$ cat src/rtl/muldiv_if.sv
// Issue/read handshake and HI/LO result bus between the control unit and the multiply sequencer.
interface muldiv_if #(parameter int WIDTH = 32);
  logic             start;
  logic             is_signed;
  logic [WIDTH-1:0] srca;
  logic [WIDTH-1:0] srcb;
  logic             rd_req;
  logic             busy;
  logic             stall;
  logic             done;
  logic [WIDTH-1:0] hi;
  logic [WIDTH-1:0] lo;

  modport master (
    output start, is_signed, srca, srcb, rd_req,
    input  busy, stall, done, hi, lo
  );

  modport slave (
    input  start, is_signed, srca, srcb, rd_req,
    output busy, stall, done, hi, lo
  );
endinterface

$ cat src/rtl/muldiv_sequencer.sv
// Iterative shift-add 32x32->64 multiplier owning HI/LO, with mfhi/mflo read stall.
// Optional MULDIV_EARLY_TERM_EN: leave RUN as soon as the multiplier is exhausted.
module muldiv_sequencer #(
  parameter int WIDTH = 32
) (
  input  logic    clk,
  input  logic    reset,
  muldiv_if.slave bus
);
  localparam int CW = (WIDTH > 1) ? $clog2(WIDTH) : 1;

  typedef enum logic [1:0] {IDLE, RUN, FIX} state_e;

  state_e               state_q, state_d;
  logic [2*WIDTH-1:0]   m_q, m_d;
  logic [2*WIDTH-1:0]   acc_q, acc_d;
  logic [WIDTH-1:0]     q_q, q_d;
  logic [WIDTH-1:0]     hi_q, hi_d;
  logic [WIDTH-1:0]     lo_q, lo_d;
  logic [CW-1:0]        cnt_q, cnt_d;
  logic                 neg_q, neg_d;
  logic                 done_q, done_d;

  logic [WIDTH-1:0]     mag_a, mag_b;
  logic [2*WIDTH-1:0]   res;
  logic                 last_step;
  logic                 busy;

  // Negating the most negative value wraps back to 2^(WIDTH-1), which is the
  // correct unsigned magnitude, so no saturation is needed.
  assign mag_a = (bus.is_signed && bus.srca[WIDTH-1]) ? -bus.srca : bus.srca;
  assign mag_b = (bus.is_signed && bus.srcb[WIDTH-1]) ? -bus.srcb : bus.srcb;
  assign res   = neg_q ? -acc_q : acc_q;

  always_comb begin
    state_d   = state_q;
    m_d       = m_q;
    acc_d     = acc_q;
    q_d       = q_q;
    hi_d      = hi_q;
    lo_d      = lo_q;
    cnt_d     = cnt_q;
    neg_d     = neg_q;
    done_d    = 1'b0;
    last_step = 1'b0;
    unique case (state_q)
      IDLE: begin
        if (bus.start) begin
          m_d     = {{WIDTH{1'b0}}, mag_a};
          q_d     = mag_b;
          acc_d   = '0;
          cnt_d   = '0;
          neg_d   = bus.is_signed & (bus.srca[WIDTH-1] ^ bus.srcb[WIDTH-1]);
          state_d = RUN;
        end
      end
      RUN: begin
        if (q_q[0]) acc_d = acc_q + m_q;
        m_d   = m_q << 1;
        q_d   = q_q >> 1;
        cnt_d = cnt_q + 1'b1;
`ifdef MULDIV_EARLY_TERM_EN
        last_step = (cnt_q == CW'(WIDTH-1)) || (q_d == '0);
`else
        last_step = (cnt_q == CW'(WIDTH-1));
`endif
        if (last_step) state_d = FIX;
      end
      FIX: begin
        hi_d    = res[2*WIDTH-1:WIDTH];
        lo_d    = res[WIDTH-1:0];
        done_d  = 1'b1;
        state_d = IDLE;
      end
      default: state_d = IDLE;
    endcase
  end

  always_ff @(posedge clk or negedge reset) begin
    if (!reset) begin
      state_q <= IDLE;
      m_q     <= '0;
      acc_q   <= '0;
      q_q     <= '0;
      hi_q    <= '0;
      lo_q    <= '0;
      cnt_q   <= '0;
      neg_q   <= 1'b0;
      done_q  <= 1'b0;
    end else begin
      state_q <= state_d;
      m_q     <= m_d;
      acc_q   <= acc_d;
      q_q     <= q_d;
      hi_q    <= hi_d;
      lo_q    <= lo_d;
      cnt_q   <= cnt_d;
      neg_q   <= neg_d;
      done_q  <= done_d;
    end
  end

  assign busy      = (state_q != IDLE);
  assign bus.busy  = busy;
  assign bus.stall = bus.rd_req & busy;
  assign bus.done  = done_q;
  assign bus.hi    = hi_q;
  assign bus.lo    = lo_q;
endmodule

$ cat src/flat_wrapper.sv
// flat-port wrapper written by rule: the top's interface ports become plain ports
module muldiv_sequencer_flat 
#(
  parameter int WIDTH = 32
)
  (clk, reset, bus_start, bus_is_signed, bus_srca, bus_srcb, bus_rd_req, bus_busy, bus_stall, bus_done, bus_hi, bus_lo);
  muldiv_if #(.WIDTH(WIDTH)) bus_i ();
  input  logic clk;
  input  logic reset;
  input wire logic [$bits(bus_i.start)-1:0] bus_start;
  input wire logic [$bits(bus_i.is_signed)-1:0] bus_is_signed;
  input wire logic [$bits(bus_i.srca)-1:0] bus_srca;
  input wire logic [$bits(bus_i.srcb)-1:0] bus_srcb;
  input wire logic [$bits(bus_i.rd_req)-1:0] bus_rd_req;
  output wire logic [$bits(bus_i.busy)-1:0] bus_busy;
  output wire logic [$bits(bus_i.stall)-1:0] bus_stall;
  output wire logic [$bits(bus_i.done)-1:0] bus_done;
  output wire logic [$bits(bus_i.hi)-1:0] bus_hi;
  output wire logic [$bits(bus_i.lo)-1:0] bus_lo;
  assign bus_i.start = bus_start;
  assign bus_i.is_signed = bus_is_signed;
  assign bus_i.srca = bus_srca;
  assign bus_i.srcb = bus_srcb;
  assign bus_i.rd_req = bus_rd_req;
  assign bus_busy = bus_i.busy;
  assign bus_stall = bus_i.stall;
  assign bus_done = bus_i.done;
  assign bus_hi = bus_i.hi;
  assign bus_lo = bus_i.lo;
  muldiv_sequencer #(.WIDTH(WIDTH)) u_core (.clk(clk), .reset(reset), .bus(bus_i));
endmodule
$ cat config.mk
export PLATFORM = ihp-sg13g2
export DESIGN_NAME = muldiv_sequencer_flat
export DESIGN_NICKNAME = d
export VERILOG_FILES = /design/src/rtl/muldiv_if.sv /design/src/rtl/muldiv_sequencer.sv /design/src/flat_wrapper.sv
export SDC_FILE = /design/constraint.sdc
export NUM_CORES = 1
export LEC_CHECK = 0
export BUFFER_PORTS_ARGS = -buffer_cell sg13g2_buf_2
export CORE_ASPECT_RATIO = 2
export CORE_UTILIZATION = 44
export DETAILED_ROUTE_END_ITERATION = 8
export SETUP_SLACK_MARGIN = 0.2
export SLEW_MARGIN = 0
export SYNTH_ARGS = -nofsm -noshare
export SYNTH_HDL_FRONTEND = slang
export SYNTH_SLANG_ARGS = --single-unit
export TNS_END_PERCENT = 30
$ cat constraint.sdc
create_clock -name clk -period 3.53 [get_ports clk]
set_clock_uncertainty 0.15 [all_clocks]
set_input_delay 0.5295 -clock clk [delete_from_list [all_inputs] [get_ports clk]]
set_output_delay 0.5295 -clock clk [all_outputs]
set_load 0.05 [all_outputs]
==> out/summary.txt, run 1 <==
status -> finished, final reports clean
vias in the first global route -> 14220
Worst Max-Slew Pin Slew -> 537.8 ps
Crit. End Element -> register
max-fanout violation count -> 0
core area -> 66020 um2
routability cong. -> 0.5173
Avg Cell Area, Syn -> 13.75 um2
WP buf/inv -> 1
Placement Cell Area -> 29960 um2
setup tns final -> 0 ps
mux contribution to synthesized area -> 0.003091
switching power -> 4.815 mW
NumNets Final -> 2305
register share of total power -> 0.426
Synth cell types -> 31
initial antenna violation count -> 0
residual DRC count -> 0
Synthesized Nets -> 2204
Total GRT Usage -> 0.09726
fin crit share -> 0.8730
Compound-Gate Fraction of Synth Area -> 0.2047
Worst EP arrival -> 3070 ps
Die Ht -> 400.3 um
Sw Share -> 0.3583
GRT overflow -> 0
Final Max Tran Viols -> 0
Final HPWL DP -> 52100 um
Filler Cell Count -> 3962
Setup violations, final -> 0
post-synthesis xor/xnor area fraction -> 0.1073
Syn Std Cell Area -> 29350 um2
Antenna Cells -> 0
critical path fanouts, max -> 6
Post-DRT Antenna Nets -> 0
Hold WC Path Type -> register to register
Fmax -> 324.5 MHz
P_leak -> 2292 nW
Critical-path top delay cell -> nor4_1
root buf cell -> buf_16
Comb pwr share -> 0.383
CTS sink cnt -> 233
max-capacitance violation count -> 0
worst skew pair latency -> 270 ps
largest net degree at the start of global routing -> 9
DR WL/cell -> 28.90 um
buffer depth of the longest clock path -> 3
cells after synthesis -> 2135
Place WS -> 290.3 ps
cell-by-cell trace of the critical path -> a21o_1, a21oi_1, a221oi_1, o21ai_1, buf_1, a21o_1, a21oi_1, nor3_1, nor4_1, nor2_1, o21ai_1, xor2_1, and2_1, mux2_1
max incr delay on CP -> 480 ps
pwr dens -> 421.5 nW/um2
fin area -> 31880 um2
CTS H-tree depth -> 3
clock-pin slew on the worst setup and hold paths -> 20 ps
Max IR drop VDD -> 0.006195 V
RSZ-0062 raised after global routing -> true
sequential-to-total area share from yosys stat -> 0.3889
#FFs+latches synth -> 233
area share of and/or/nand/nor cells after synthesis -> 0.2038
CTS tree -> built
cts repair resizes -> 0
vias per inst -> 6.736
Startpoint Class -> register
clock power share -> 0.191
delay-heaviest family, CP -> compound AO/OA/AOI/OAI gates
# Taps -> 0
Pre-antenna DRT Iters -> 5
die width -> 217.6 um
Syn. warnings -> 1
Port Buffers -> 135
Routed WL -> 64680 um
Required @ worst endpoint -> 3520 ps
die area -> 87110 um2
# rows -> 96
Min Hold Slack -> 129.7 ps
Iter 0 DRT Violations -> 1068
P&R area growth vs syn -> 8.623%
Worst Setup Slack, final -> 448.2 ps
fin crit period -> 3082 ps
Relative slew margins -> 0.7855
via count -> 15080
critical path class -> register to register
Initial Util -> 0.4446
first-pass GRT wire length -> 99060 um
Num CTS Buffers -> 39
final hold violations -> 0
internal power -> 8.621 mW
main combinational cell family by area after synthesis -> compound AO/OA/AOI/OAI gates
Ports -> 136
share of layout cells above drive strength 1 -> 0.08356
-- through the flow --
| step | total power [mW] | instances | utilization |
|---|---|---|---|
| detailed placement | 10.85 | 2194 | 0.4538 |
| global placement | 10.71 | 2194 | 0.4538 |
| finish | 13.44 | 2238 | 0.4830 |
| CTS | 13.45 | 2237 | 0.4828 |
| global route | 14.23 | 2238 | 0.4830 |
| floorplan | 9.504 | 2135 | - |
-- area by class of cell --
cell class	count	area [um2]	share of cell area
Multi-Input combinational cell	1507	15230	0.4777
Sequential cell	233	11410	0.3580
Clock inverter	1	5.443	0.0001707
Clock buffer	42	1905	0.05975
Timing Repair Buffer	324	2615	0.08200
Inverter	131	713.1	0.02236
-- power groups by stage --
stage               logic [mW]  registers, mW  clock network, mW
floorplan                 4.06           5.45                  0
global placement          5.00           5.71                  0
detailed placement        5.11           5.74                  0
CTS                       5.14           5.72               2.59
global route              5.71           5.83               2.69
finish                    5.15           5.72               2.57
-- per-layer routing --
layer   up-vias  GRT usage  wire, um
Metal5        -          0         0
Metal1     7567          -         -
Metal3      632     0.1209     23300
Metal4        0   0.009731      5137
Metal2     6876     0.2773     36240
-- worst register-to-register path, stage by stage (launching register included) --
cell and delay (ps):
dfrbpq_1 240, a21o_1 140, a21oi_1 110, a221oi_1 300, o21ai_1 250, buf_1 180, a21o_1 160, a21oi_1 200
nor3_1 100, nor4_1 480, nor2_1 150, o21ai_1 140, xor2_1 160, and2_1 110, mux2_1 90
-- cells in the mapped netlist --
library cell,instances,share of area
buf_4,6,0.0030
a221oi_1,37,0.018
mux2_1,5,0.0031
and4_1,2,0.00099
nand3_1,18,0.0056
nor2_1,138,0.034
nor2b_1,17,0.0053
nand2b_1,34,0.011
buf_8,1,0.00080
dfrbpq_1,233,0.39
or3_1,22,0.0095
a21oi_1,76,0.023
nor4_2,5,0.0037
xnor2_1,108,0.053
nor4_1,25,0.0093
nor3_1,44,0.014
nand4_1,13,0.0048
buf_2,10,0.0031
inv_1,131,0.024
or2_1,49,0.015
nand2_1,232,0.057
o21ai_1,320,0.099
buf_1,247,0.061
xor2_1,109,0.054
a22oi_1,125,0.046
and2_1,39,0.012
a21o_1,41,0.018
nand2_2,1,0.00037
nand3b_1,15,0.0065
and3_1,14,0.0061
or4_1,18,0.0089
-- worst paths after layout --
check | startpoint | to | slack [ps] | cells past startpoint
worst max register to register | u_core.m_q[0] | u_core.acc_q[47] | 450 | 14
max in group asynchronous | reset | u_core.q_q[29] | 1880 | 5
worst max-delay path | u_core.m_q[0] | u_core.acc_q[47] | 450 | 14
min in group asynchronous | reset | u_core.acc_q[32] | 370 | 1
worst min-delay path | u_core.bus.lo[11] | u_core.bus.lo[11] | 130 | 2
worst min register to register | u_core.bus.lo[11] | u_core.bus.lo[11] | 130 | 2
-- placed cells by master (no fill, tap or decap) --
cell type | netlist | routed
and2_1 | 39 | 39
a21oi_1 | 76 | 76
xor2_1 | 109 | 109
a22oi_1 | 125 | 125
nand2b_1 | 34 | 34
nand3_1 | 18 | 18
buf_1 | 247 | 185
buf_4 | 6 | 2
nand3b_1 | 15 | 15
o21ai_1 | 320 | 320
nor2_1 | 138 | 138
buf_2 | 10 | 137
mux2_1 | 5 | 5
or2_1 | 49 | 49
and3_1 | 14 | 14
or3_1 | 22 | 22
buf_16 | 0 | 42
nor4_2 | 5 | 5
nor3_1 | 44 | 44
inv_1 | 131 | 132
dfrbpq_1 | 233 | 233
and4_1 | 2 | 2
nand4_1 | 13 | 13
nand2_2 | 1 | 1
a21o_1 | 41 | 41
nor4_1 | 25 | 25
xnor2_1 | 108 | 108
or4_1 | 18 | 18
nand2_1 | 232 | 232
nor2b_1 | 17 | 17
a221oi_1 | 37 | 37
-- cells by family after synthesis --
logic type      Yosys count
compound gates          599
xor+xnor                217
simple gates            686
buf+inv                 395
flops                   233
mux                       5
-- flip-flops by register name, indices dropped and copies added (netlist names) --
| name | flops |
|---|---|
| u_core.neg_q | 1 |
| u_core.m_q | 64 |
| u_core.bus.hi | 32 |
| u_core.q_q | 32 |
| u_core.bus.lo | 32 |
| u_core.state_q | 2 |
| u_core.bus.done | 1 |
| u_core.cnt_q | 5 |
| u_core.acc_q | 64 |
-- repair_timing --
item	in CTS	in global routing
setup buffers	0	1
hold buffers	0	0
setup endpoints to repair	0	3
Note: power is estimated with default switching activity, not from simulation.
==> run 2: changes to the inputs <==
--- a/config.mk
+++ b/config.mk
@@ -7,7 +7,7 @@
 export LEC_CHECK = 0
 export BUFFER_PORTS_ARGS = -buffer_cell sg13g2_buf_2
 export CORE_ASPECT_RATIO = 2
-export CORE_UTILIZATION = 44
+export CORE_UTILIZATION = 45
 export DETAILED_ROUTE_END_ITERATION = 8
 export SETUP_SLACK_MARGIN = 0.2
 export SLEW_MARGIN = 0
==> out/summary.txt, run 2 (synthesis gave the netlist of run 1 again) <==
setup tns final -> 0 ps (unchanged)
WL Metal2 -> 36850 um (+1.7%)
cell-by-cell trace of the critical path -> or4_1, nor4_2, nand4_1, nor4_2, nand4_1, or4_1, or4_1, or2_1, or2_1, or4_1, o21ai_1, xor2_1, o21ai_1
placed cells -> 2198 (+0.18%)
instance count on the critical path -> 13 (-1)
Die Ht -> 396.2 um (-1.0%)
Placement Cell Area -> 29980 um2 (about the same)
max incr delay on CP -> 320 ps (-160 ps)
Min-Delay Startpoint -> u_core.bus.hi[14]
via count -> 15040 (-0.25%)
Worst Max-Slew Pin Slew -> 508.1 ps (-29.69 ps)
most frequent cells in the layout -> o21ai_1 (320), dfrbpq_1 (233), nand2_1 (232)
root buf cell -> buf_16
Fmax -> 317.7 MHz (-2.1%)
die width -> 215.6 um (-0.94%)
Crit path top cell by count -> or4_1
register share of total power -> 0.426 (about the same)
NumNets Final -> 2311 (+0.26%)
Crit. End Element -> register
max-fanout violation count -> 0 (unchanged)
GRT overflow -> 0 (unchanged)
Startpoint Class -> register
Relative slew margins -> 0.7974 (+0.01184)
flop-to-flop setup slack -> 380 ps (-70 ps)
die area -> 85420 um2 (-1.9%)
fin crit period -> 3147 ps (+65.38 ps)
start point of the critical path -> u_core.acc_q[1]
Pre-antenna DRT Iters -> 7 (+2)
routability cong. -> 0.5267 (+1.8%)
P_leak -> 2195 nW (-4.2%)
Iter 0 DRT Violations -> 1025 (-4.0%)
Min Hold Slack -> 126.9 ps (-2.786 ps)
core area -> 64640 um2 (-2.1%)
crit path to -> u_core.bus.hi[16]
Comb pwr share -> 0.383 (about the same)
clock power share -> 0.192 (about the same)
commonest non-fill, non-tap cell in the layout -> o21ai_1
top layer in use -> Metal5
pwr dens -> 420.6 nW/um2 (-0.22%)
Required @ worst endpoint -> 3530 ps (about the same)
Num CTS Buffers -> 39 (unchanged)
buffer depth of the longest clock path -> 3 (unchanged)
first-pass GRT wire length -> 99190 um (+0.14%)
initial antenna violation count -> 0 (unchanged)
P&R area growth vs syn -> 8.740%
Critical-path top delay cell -> or4_1
Ports -> 136 (unchanged)
Hold WC Path Type -> register to register
clock-pin slew on the worst setup and hold paths -> 20 ps (about the same)
residual DRC count -> 0 (unchanged)
DR WL/cell -> 28.65 um (-0.85%)
CTS H-tree depth -> 3 (unchanged)
worst skew pair latency -> 270 ps (about the same)
CTS tree -> built
# Taps -> 0 (unchanged)
RSZ-0062 raised after global routing -> true
fin crit share -> 0.8916 (+0.01852)
internal power -> 8.616 mW (about the same)
Port Buffers -> 135 (unchanged)
Max IR drop VDD -> 0.01094 V (+77%)
worst r2r src -> u_core.acc_q[1]
critical path class -> register to register
Final Max Tran Viols -> 0 (unchanged)
WP buf/inv -> 0 (-1)
Antenna Cells -> 0 (unchanged)
Reg-to-Reg End -> u_core.bus.hi[16]
Routed WL -> 64300 um (-0.59%)
delay-heaviest family, CP -> simple AND/OR/NAND/NOR gates
# hold bufs at CTS -> 0 (unchanged)
Final HPWL DP -> 51990 um (-0.21%)
Reg2Reg Depth -> 13 (-1)
largest net degree at the start of global routing -> 9 (unchanged)
Setup violations, final -> 0 (unchanged)
share of layout cells above drive strength 1 -> 0.08244 (-0.001115)
# rows -> 95 (-1.0%)
fin area -> 31920 um2 (+0.11%)
vias in the first global route -> 14250 (+0.24%)
Initial Util -> 0.4541 (+0.009473)
vias per inst -> 6.701 (-0.51%)
Largest regs -> u_core.acc_q (64), u_core.m_q (64)
switching power -> 4.806 mW (-0.19%)
Post-Layout Cell Count -> 2244 (+0.27%)
Post-DRT Antenna Nets -> 0 (unchanged)
WL Metal4 -> 4123 um (-20%)
Worst EP arrival -> 3140 ps (+70 ps)
max-capacitance violation count -> 0 (unchanged)
Sw Share -> 0.3580 (about the same)
status -> finished, final reports clean
CTS sink cnt -> 233 (unchanged)
critical path fanouts, max -> 7 (+1)
Metal3 wire len -> 23320 um (about the same)
final hold violations -> 0 (unchanged)
Total GRT Usage -> 0.09882 (+0.001564)
==> run 2: cell count changes in the layout (fill, tap and decap cells not counted), sizes merged <==
cell	change
buf	+6
==> run 2: power by group through the flow <==
stage               logic, mW  clock network [mW]  registers, mW
floorplan                4.06                   0           5.45
global placement         4.99                   0           5.71
detailed placement       5.10                   0           5.74
CTS                      5.12                2.60           5.71
global route             5.71                2.69           5.82
finish                   5.14                2.57           5.71
==> run 2: tightest hold or removal path: cells and delay by family, from the launching register on <==
kind | cells | cell delay, ps
and+or+nand+nor | 1 | 30
AOI/OAI and AO/OA | 1 | 40
DFF | 1 | 170
==> run 2: timing repair <==
item	CTS	global route
setup buffers	0	3
resized for setup	0	0
setup endpoints to repair	0	2
==> run 2: routing by layer <==
layer | vias to the layer above | global-route usage
Metal5 | - | 0
Metal4 | 2 | 0.006544
Metal3 | 542 | 0.1251
Metal2 | 6909 | 0.2772
Metal1 | 7585 | -
==> run 2: worst min-delay path by stage <==
stage                              endpoint  depth (start not counted)  slack, ps
after floorplan             u_core.cnt_q[4]                          1        110
after global placement     u_core.acc_q[41]                          2        120
after detailed placement  u_core.bus.hi[12]                          2        120
after CTS                 u_core.bus.lo[29]                          2        130
after global routing      u_core.bus.hi[14]                          2        140
final                     u_core.bus.hi[14]                          2        130
==> run 2: cell type report <==
cell class / instances / area (um2)
clock buffer: 42 / 1905
fill: 3881 / 32720
multi-input combinational: 1507 / 15230
inverter: 131 / 713.1
timing repair buffer: 330 / 2649
clock inverter: 1 / 5.443
sequential: 233 / 11410
==> run 2: stage by stage <==
stage                     worst slack, ps  utilization  total power [mW]
final                               382.8       0.4938             13.42
after global routing                160.7       0.4938             14.21
after CTS                           328.0       0.4934             13.43
after detailed placement            337.7       0.4638             10.84
after global placement              386.5       0.4638             10.70
after floorplan                     789.2            -             9.504
==> run 3: changes to the inputs <==
--- a/config.mk
+++ b/config.mk
@@ -5,6 +5,7 @@
 export SDC_FILE = /design/constraint.sdc
 export NUM_CORES = 1
 export LEC_CHECK = 0
+export ABC_AREA = 1
 export BUFFER_PORTS_ARGS = -buffer_cell sg13g2_buf_2
 export CORE_ASPECT_RATIO = 2
 export CORE_UTILIZATION = 45
==> out/summary.txt, run 3 <==
GRT overflow -> 0 (unchanged)
placed cells -> 2364 (+7.6%)
sequential-to-total area share from yosys stat -> 0.4186 (+0.02970)
Crit path top cell by count -> buf_1
status -> finished with violations
# Taps -> 0 (unchanged)
Worst Max-Slew Pin Slew -> 426.7 ps (-81.34 ps)
CTS tree -> built
Required @ worst endpoint -> 3510 ps (-20 ps)
setup tns final -> -570.4 ps (-570.4 ps)
top cell type's share of synthesized area -> 0.4186 (+0.02970)
Sw Share -> 0.3383 (-0.01971)
Worst EP arrival -> 4050 ps (+910 ps)
residual DRC count -> 0 (unchanged)
Initial Util -> 0.4562 (+0.002076)
die area -> 80090 um2 (-6.2%)
root buf cell -> buf_16
fin crit period -> 4065 ps (+918.2 ps)
# hold bufs at CTS -> 0 (unchanged)
Largest regs -> u_core.acc_q (64), u_core.m_q (64)
Syn Std Cell Area -> 27270 um2 (-7.1%)
NumNets Final -> 2548 (+10%)
GR Metal3 Demand/Resource -> 0.1207 (-0.004353)
pwr dens -> 377.6 nW/um2 (-10%)
initial antenna violation count -> 0 (unchanged)
commonest non-fill, non-tap cell in the layout -> o21ai_1
WL Metal2 -> 32710 um (-11%)
Final Max Tran Viols -> 0 (unchanged)
Avg Cell Area, Syn -> 12.85 um2 (-6.5%)
Synth cell types -> 31 (unchanged)
critical path class -> register to register
delay-heaviest family, CP -> buffers and inverters
Die Ht -> 383.1 um (-3.3%)
layer with the highest usage -> Metal2
clock power share -> 0.209 (+0.017)
Comb pwr share -> 0.353 (-0.030)
cells after synthesis -> 2122 (-0.61%)
P_leak -> 1896 nW (-14%)
Metal3 wire len -> 21140 um (-9.4%)
Critical-path top delay cell -> dfrbpq_2
most frequent cells in the layout -> o21ai_1 (309), nand2_1 (289), buf_1 (280)
Syn. warnings -> 1 (unchanged)
vias per inst -> 5.834 (-13%)
Port Buffers -> 135 (unchanged)
Min Hold Slack -> 145.2 ps (+18.32 ps)
critical path fanouts, max -> 3 (-4)
final hold violations -> 0 (unchanged)
failing checks -> setup timing
buffer depth of the longest clock path -> 3 (unchanged)
switching power -> 4.126 mW (-14%)
share of layout cells above drive strength 1 -> 0.1302 (+0.04775)
max incr delay on CP -> 190 ps (-130 ps)
via count -> 14470 (-3.8%)
P&R area growth vs syn -> 18.46%
GR Layer Usage Metal4 -> 0.002950 (-0.003594)
Iter 0 DRT Violations -> 994 (-3.0%)
# rows -> 91 (-4.2%)
Hold WC Path Type -> register to register
max-fanout violation count -> 0 (unchanged)
core area -> 59770 um2 (-7.5%)
Synth area leaders -> dfrbpq_1 (42%), o21ai_1 (10%), nand2_1 (9.1%)
Final HPWL DP -> 45020 um (-13%)
routability cong. -> 0.5476 (+4.0%)
fin crit share -> 1.152 (+0.2601)
WP buf/inv -> 46 (+46)
top_reg_cell synth -> dfrbpq_1
Ports -> 136 (unchanged)
WL Metal4 -> 3382 um (-18%)
Relative slew margins -> 0.8298 (+0.03244)
first-pass GRT wire length -> 87450 um (-12%)
Post-Layout Cell Count -> 2481 (+11%)
#FFs+latches synth -> 233 (unchanged)
Routed WL -> 57230 um (-11%)
commonest cells in the netlist -> nand2_1 (343), o21ai_1 (309), inv_1 (286)
Num CTS Buffers -> 39 (unchanged)
Place WS -> -172.5 ps (-510.2 ps)
Pre-antenna DRT Iters -> 5 (-2)
Metal2 GRT Util -> 0.2598 (-0.01736)
Startpoint Class -> register
CTS H-tree depth -> 3 (unchanged)
worst skew pair latency -> 270 ps (about the same)
largest net degree at the start of global routing -> 9 (unchanged)
Antenna Cells -> 0 (unchanged)
internal power -> 8.069 mW (-6.3%)
CTS sink cnt -> 233 (unchanged)
Filler Cell Count -> 3437 (-11%)
register share of total power -> 0.438 (+0.012)
clock-pin slew on the worst setup and hold paths -> 20 ps (about the same)
vias in the first global route -> 13340 (-6.4%)
Fmax -> 246.0 MHz (-23%)
top-count cell post-synth -> nand2_1
Post-DRT Antenna Nets -> 0 (unchanged)
Worst Setup Slack, final -> -535.4 ps (-918.2 ps)
area leader, netlist -> dfrbpq_1
Synthesized Nets -> 2191 (-0.59%)
max-capacitance violation count -> 0 (unchanged)
Crit. End Element -> register
Max IR drop VDD -> 0.006311 V (-42%)
Total GRT Usage -> 0.09185 (-0.006966)
die width -> 209.1 um (-3.0%)
DR WL/cell -> 23.07 um (-20%)
RSZ-0062 raised after global routing -> true
Setup violations, final -> 4 (+4)
## run 3: cell count changes after synthesis, moves of 77 or more
cell | previous run | this run
inv_1 | 131 | 286
buf_1 | 247 | 106
nor2_1 | 138 | 262
a21oi_1 | 76 | 196
a22oi_1 | 125 | 5
nand2_1 | 232 | 343
xor2_1 | 109 | 32
## run 3: final timing paths
path,from,to,slack [ps],cells after the start
min in group asynchronous,reset,u_core.acc_q[14],390,1
min,u_core.bus.hi[20],u_core.bus.hi[20],150,2
max reg2reg,u_core.acc_q[1],u_core.acc_q[2],-540,50
max,u_core.acc_q[1],u_core.acc_q[2],-540,50
max in group asynchronous,reset,u_core.m_q[42],1920,5
min reg2reg,u_core.bus.hi[20],u_core.bus.hi[20],150,2
## run 3: kinds of logic (layout without fill, tap and decap cells)
group / count (synthesis) / in the layout / share of synthesized area
mux: 1 / 1 / 0.0006654
xor+xnor: 148 / 148 / 0.07879
buf+inv: 424 / 783 / 0.09768
compound gates: 520 / 520 / 0.1751
simple gates: 796 / 796 / 0.2292
flops: 233 / 233 / 0.4186
## run 3: worst register-to-register path: cells and delay by family, from the launching register on
kind	cells	stage delay, ps
buf+inv	46	3180
simple gates	1	80
compound gates	2	190
xor+xnor	1	100
flops	1	190
## run 3: metal layers
metal,vias up,share of wire
Metal1,7634,-
Metal2,6359,0.57
Metal3,480,0.37
Metal4,0,0.059
Metal5,-,0
## run 3: repair_timing
item                       CTS  global route
setup endpoints to repair   26            57
pin swaps                    6            39
gates resized for setup     17           119
setup buffers               49            25
## run 3: per-stage QoR
step | area, um2 | util | total power [mW]
after floorplan | 27310 | - | 8.262
after global placement | 29230 | 0.4891 | 9.435
after detailed placement | 29230 | 0.4891 | 9.519
after CTS | 31560 | 0.5280 | 12.14
after global routing | 32300 | 0.5404 | 12.87
final | 32300 | 0.5404 | 12.20
## run 3: cell type report
type / instances / area [um2] / share of cell area
Clock buffer: 42 / 1905 / 0.05898
Multi-Input combinational cell: 1465 / 13540 / 0.4192
Clock inverter: 1 / 5.443 / 0.0001685
Inverter: 289 / 1618 / 0.05011
Sequential cell: 233 / 11420 / 0.3535
Timing Repair Buffer: 451 / 3812 / 0.1180
## run 3: power groups by stage
stage	Clock (mW)	Sequential, mW	Combinational, mW
floorplan	0	5.75	2.52
global placement	0	5.36	4.07
detailed placement	0	5.38	4.14
CTS	2.58	5.36	4.21
global route	2.66	5.43	4.77
finish	2.55	5.34	4.31
